[config.mk]
export PLATFORM = asap7
export DESIGN_NAME = mem_port_arbiter
export DESIGN_NICKNAME = d
export VERILOG_FILES = /design/src/rtl/mem_pkg.sv /design/src/rtl/mem_port_arbiter.sv
export SDC_FILE = /design/constraint.sdc
export NUM_CORES = 1
export LEC_CHECK = 0
export CAP_MARGIN = 25
export CORE_AREA = 1 1 5.8 6
export CORNER = BC
export CTS_BUF_LIST = BUFx8_ASAP7_75t_R BUFx16f_ASAP7_75t_R
export DETAILED_ROUTE_END_ITERATION = 8
export DIE_AREA = 0 0 6.8 7
export DONT_BUFFER_PORTS = 1
export PLACE_DENSITY = 0.76
export SYNTH_ARGS = -nofsm -noshare
export SYNTH_HDL_FRONTEND = slang
export SYNTH_SLANG_ARGS = --single-unit
[constraint.sdc]
# times in ps, capacitances in fF
create_clock -name clk -period 504 [get_ports clk]
set_input_delay 151.2 -clock clk [delete_from_list [all_inputs] [get_ports clk]]
set_output_delay 151.2 -clock clk [all_outputs]
set_load 3 [all_outputs]
[src/rtl/mem_pkg.sv]
// Shared types for the data-memory port arbiter: owner tags, FSM states and
// the request bundle presented to the memory.
package mem_pkg;

  localparam int ADDR_W_DEF = 12;
  localparam int DATA_W_DEF = 16;

  typedef enum logic [1:0] {
    OWN_NONE,
    OWN_CPU,
    OWN_DBG
  } owner_e;

  typedef enum logic {
    ARB,
    LOCKED
  } arb_state_e;

  typedef struct packed {
    logic                  we;
    logic [ADDR_W_DEF-1:0] addr;
    logic [DATA_W_DEF-1:0] wdata;
  } mem_req_t;

endpackage

[src/rtl/mem_port_arbiter.sv]
// Arbitrates the single-port data memory between the CPU data port and the
// debug/loader port: CPU priority, bounded starvation of debug, debug lock.
module mem_port_arbiter
  import mem_pkg::*;
#(
  parameter int ADDR_W        = ADDR_W_DEF,
  parameter int DATA_W        = DATA_W_DEF,
  parameter int CPU_BURST_MAX = 8
) (
  input  logic              clk,
  input  logic              rst_n,
  input  logic              cpu_req,
  input  logic              cpu_we,
  input  logic [ADDR_W-1:0] cpu_addr,
  input  logic [DATA_W-1:0] cpu_wdata,
  output logic              cpu_gnt,
  output logic              cpu_rvalid,
  output logic [DATA_W-1:0] cpu_rdata,
  input  logic              dbg_req,
  input  logic              dbg_we,
  input  logic [ADDR_W-1:0] dbg_addr,
  input  logic [DATA_W-1:0] dbg_wdata,
  output logic              dbg_gnt,
  output logic              dbg_rvalid,
  output logic [DATA_W-1:0] dbg_rdata,
  input  logic              dbg_lock,
  output logic              dbg_locked,
  output logic              mem_en,
  output logic              mem_we,
  output logic [ADDR_W-1:0] mem_addr,
  output logic [DATA_W-1:0] mem_wdata,
  input  logic [DATA_W-1:0] mem_rdata
);

  localparam int              CNT_W   = $clog2(CPU_BURST_MAX + 1);
  localparam logic [CNT_W-1:0] CNT_MAX = CNT_W'(CPU_BURST_MAX);

  typedef struct packed {
    logic              we;
    logic [ADDR_W-1:0] addr;
    logic [DATA_W-1:0] wdata;
  } port_req_t;

  arb_state_e       state_q, state_d;
  logic [CNT_W-1:0] run_cnt_q, run_cnt_d;
  owner_e           tag_q, tag_d;
  logic             lock_active;
  port_req_t        sel_req;

  // Grants are gated by rst_n so nothing reaches the memory while in reset.
  always_comb begin
    // NOTE: every combinational output gets a default first so no latch is inferred.
    cpu_gnt     = 1'b0;
    dbg_gnt     = 1'b0;
    lock_active = dbg_lock || (state_q == LOCKED);
    if (rst_n) begin
      if (lock_active) begin
        dbg_gnt = dbg_req;
      end else if (cpu_req && dbg_req) begin
        if (run_cnt_q == CNT_MAX) dbg_gnt = 1'b1;
        else                      cpu_gnt = 1'b1;
      end else begin
        cpu_gnt = cpu_req;
        dbg_gnt = dbg_req;
      end
    end
  end

  always_comb begin
    sel_req = '0;
    if (cpu_gnt)      sel_req = '{we: cpu_we, addr: cpu_addr, wdata: cpu_wdata};
    else if (dbg_gnt) sel_req = '{we: dbg_we, addr: dbg_addr, wdata: dbg_wdata};
  end

  assign mem_en    = cpu_gnt | dbg_gnt;
  assign mem_we    = sel_req.we;
  assign mem_addr  = sel_req.addr;
  assign mem_wdata = sel_req.wdata;

  always_comb begin
    state_d   = dbg_lock ? LOCKED : ARB;
    run_cnt_d = run_cnt_q;
    if (dbg_gnt || !dbg_req)           run_cnt_d = '0;
    else if (cpu_gnt && run_cnt_q != CNT_MAX) run_cnt_d = run_cnt_q + 1'b1;

    tag_d = OWN_NONE;
    if (cpu_gnt && !cpu_we)      tag_d = OWN_CPU;
    else if (dbg_gnt && !dbg_we) tag_d = OWN_DBG;
  end

  always_ff @(posedge clk or negedge rst_n) begin
    if (!rst_n) begin
      state_q   <= ARB;
      run_cnt_q <= '0;
      tag_q     <= OWN_NONE;
    end else begin
      // NOTE: sequential state uses non-blocking assignments so all flops update together.
      state_q   <= state_d;
      run_cnt_q <= run_cnt_d;
      tag_q     <= tag_d;
    end
  end

  assign dbg_locked = (state_q == LOCKED);
  assign cpu_rvalid = (tag_q == OWN_CPU);
  assign dbg_rvalid = (tag_q == OWN_DBG);
  assign cpu_rdata  = cpu_rvalid ? mem_rdata : '0;
  assign dbg_rdata  = dbg_rvalid ? mem_rdata : '0;

endmodule

==> impl_metrics.tcl <==
set metrics [dict create \
    dp_cells 147 \
    drt-initial-drc-count 60 \
    antenna_cells 0 \
    synth.distinct_cells 21 \
    switching_power_uw 22.76 \
    port-buffer-count 0 \
    max_stage_delay_ps 56 \
    power_leakage_nw 7.182 \
    crit_chain "INVx1, AND3x1, OA211x2, AO32x1" \
    powerDensity_nw_per_um2 4988 \
    holdBufCountCts 0 \
    clkPwrFrac_pct 52.0 \
    hold_viol 0 \
    cts-root-buf "BUFx8" \
    cts-htree-levels 1 \
    end_kind "output pin" \
    cts_buffers 3 \
    synthToLayoutAreaGrowth_pct 5.788 \
    worstPathArrival_ps 286 \
    outcome "finished clean" \
    viasPerCell 9.179 \
    drcViolationCount 0 \
    syn-cell-area_um2 13.11 \
    gp_congestion 0.5748 \
    rsz0062_at_grt "false" \
    slew_headroom_pct 71.55 \
    seq_area_frac_synth_pct 20.24 \
    yosys_register_bits 7 \
    grt_pass1_wl_um 653 \
    cp_max_fo 31 \
    final_cell_mix "37 x AND3x1, 29 x AO32x1, 10 x INVx1" \
    grt_pass1_vias 1232 \
    p_seq_share_pct 20.3 \
    vias 1386 \
    final_area_um2 13.87 \
    power.internal_uw 46.40 \
    layout_commonest_cell "AND3x1" \
    skew_ps 0.6249 \
    grt_max_degree 40 \
    syn_inst 120 \
    yosysWarnings 1 \
    numClockSinks 7 \
    cts_tree "done" \
    die-area_um2 47.60 \
    rows 18 \
    avgSynthCellArea_um2 0.1092 \
    setup_tns_ps 0 \
    placed_area_um2 13.30 \
    crit_slowest_cell "OA211x2" \
    clk_path_buf_depth 2 \
    rrSetupSlack_ps 316 \
    drt.antenna.violating_nets 0 \
    critical_path_required_ps 353 \
    start_kind "input port" \
    crit_type "in -> out" \
    track_usage_pct 10.94 \
    comb_power_share_pct 27.7 \
    layout-drive-gt1-share_pct 13.91 \
    die_h_um 7 \
    peakVddDrop_mv 2.454 \
    core_um2 23.09 \
    grt_overflow_total 0 \
    max_freq_mhz 2286 \
    boundaryPins 146 \
    clk_pin_slew_ps 8 \
    die_w_um 6.800 \
    cts_setup_buffers 0 \
    period_needed_ps 437.5 \
    final_cells 151 \
    power.total_uw 69.17 \
    hp-class "reg -> reg" \
    clk-insertion-delay-late_ps 31 \
    setup_violations 0 \
    drtPass1Iterations 4 \
    cap_violations 0 \
    slew_viol_final 0 \
    start_util_pct 56.75 \
    wl_um 461 \
    p_sw_share_pct 32.91 \
    worstMarginPinSlew_ps 91.03 \
    dp_hpwl_um 396.7 \
    post-route-period-util_pct 86.80 \
    nets 195 \
    ctsResizeCount 0 \
    routedWlPerCell_um 3.053 \
]
-- worst max-delay path: cells and delay by family --
kind	cells	cell delay, ps
AOI/OAI and AO/OA	2	100
buffers and inverters	1	3
and+or+nand+nor	1	22
-- cell usage after synthesis, drive strengths merged --
library cell	count	share of area, %
XNOR2	1	1.2
AND4	2	1.6
AND5	1	0.89
INV	11	3.9
AND3	37	25
OR3	1	0.67
AOI21	1	0.89
DFFASRHQN	7	20
TIEHI	1	0.33
AND2	4	2.7
OR4	2	1.6
AO32	29	26
BUF	16	9.7
OA21	2	1.6
OA211	2	1.8
AO21	1	0.67
XOR2	1	1.2
NOR2	1	0.67
-- cell families after synthesis --
logic type | Yosys count | synth area share [%]
AO/OA/AOI/OAI | 35 | 30.70
XOR/XNOR | 2 | 2.447
buffers and inverters | 27 | 13.57
flip-flops | 7 | 20.24
other | 1 | 0.3337
AND/OR/NAND/NOR | 48 | 32.70
-- layout make-up --
| class | instances | area, um^2 |
|---|---|---|
| fill | 138 | 9.229 |
| clock inverter | 1 | 0.04374 |
| timing repair buffer | 1 | 0.1458 |
| tap | 36 | 1.050 |
| tie | 7 | 0.3062 |
| sequential | 7 | 2.654 |
| clock buffer | 3 | 0.5249 |
| multi-input combinational | 85 | 8.631 |
| inverter | 11 | 0.5103 |
-- power by group through the flow --
stage | Clock [mW] | Combinational [mW] | Sequential, mW
after floorplan | 0 | 0.0214 | 0.0134
after global placement | 0 | 0.0185 | 0.0142
after global routing | 0.0373 | 0.0198 | 0.0141
after CTS | 0.0364 | 0.0192 | 0.0141
final | 0.0360 | 0.0191 | 0.0141
after detailed placement | 0 | 0.0192 | 0.0143
-- metal layers --
layer | wire (um) | global-route usage, % | vias to the layer above
M1 | - | - | 458
M3 | 162 | 16.66 | 217
M5 | 56 | 8.511 | 0
M7 | 0 | 0 | -
M6 | 0 | 0 | 0
M2 | 106 | 19.81 | 640
M4 | 136 | 10.67 | 71
-- final timing paths --
path | cells after the start | start | endpoint
max in group asynchronous | 0 | rst_n | tag_q[1]
min | 2 | run_cnt_q[3] | run_cnt_q[3]
min in group asynchronous | 0 | rst_n | dbg_locked
min reg2reg | 2 | run_cnt_q[3] | run_cnt_q[3]
max | 4 | dbg_lock | mem_wdata[15]
max reg2reg | 4 | run_cnt_q[0] | tag_q[0]
-- per-stage QoR --
stage               util, %  hold slack (ps)  worst slack, ps
floorplan                 -            60.09            94.53
global placement      56.94            62.11            73.98
detailed placement    57.58            61.64            71.62
CTS                   60.04            62.03            71.59
global route          60.04            63.63            66.41
finish                60.04            61.72            66.51
-- registers in the layout (all words and copies together) (netlist names) --
name / count
dbg_locked: 1
run_cnt_q: 4
tag_q: 2
No activity file was read; power rests on OpenSTA's default activity.
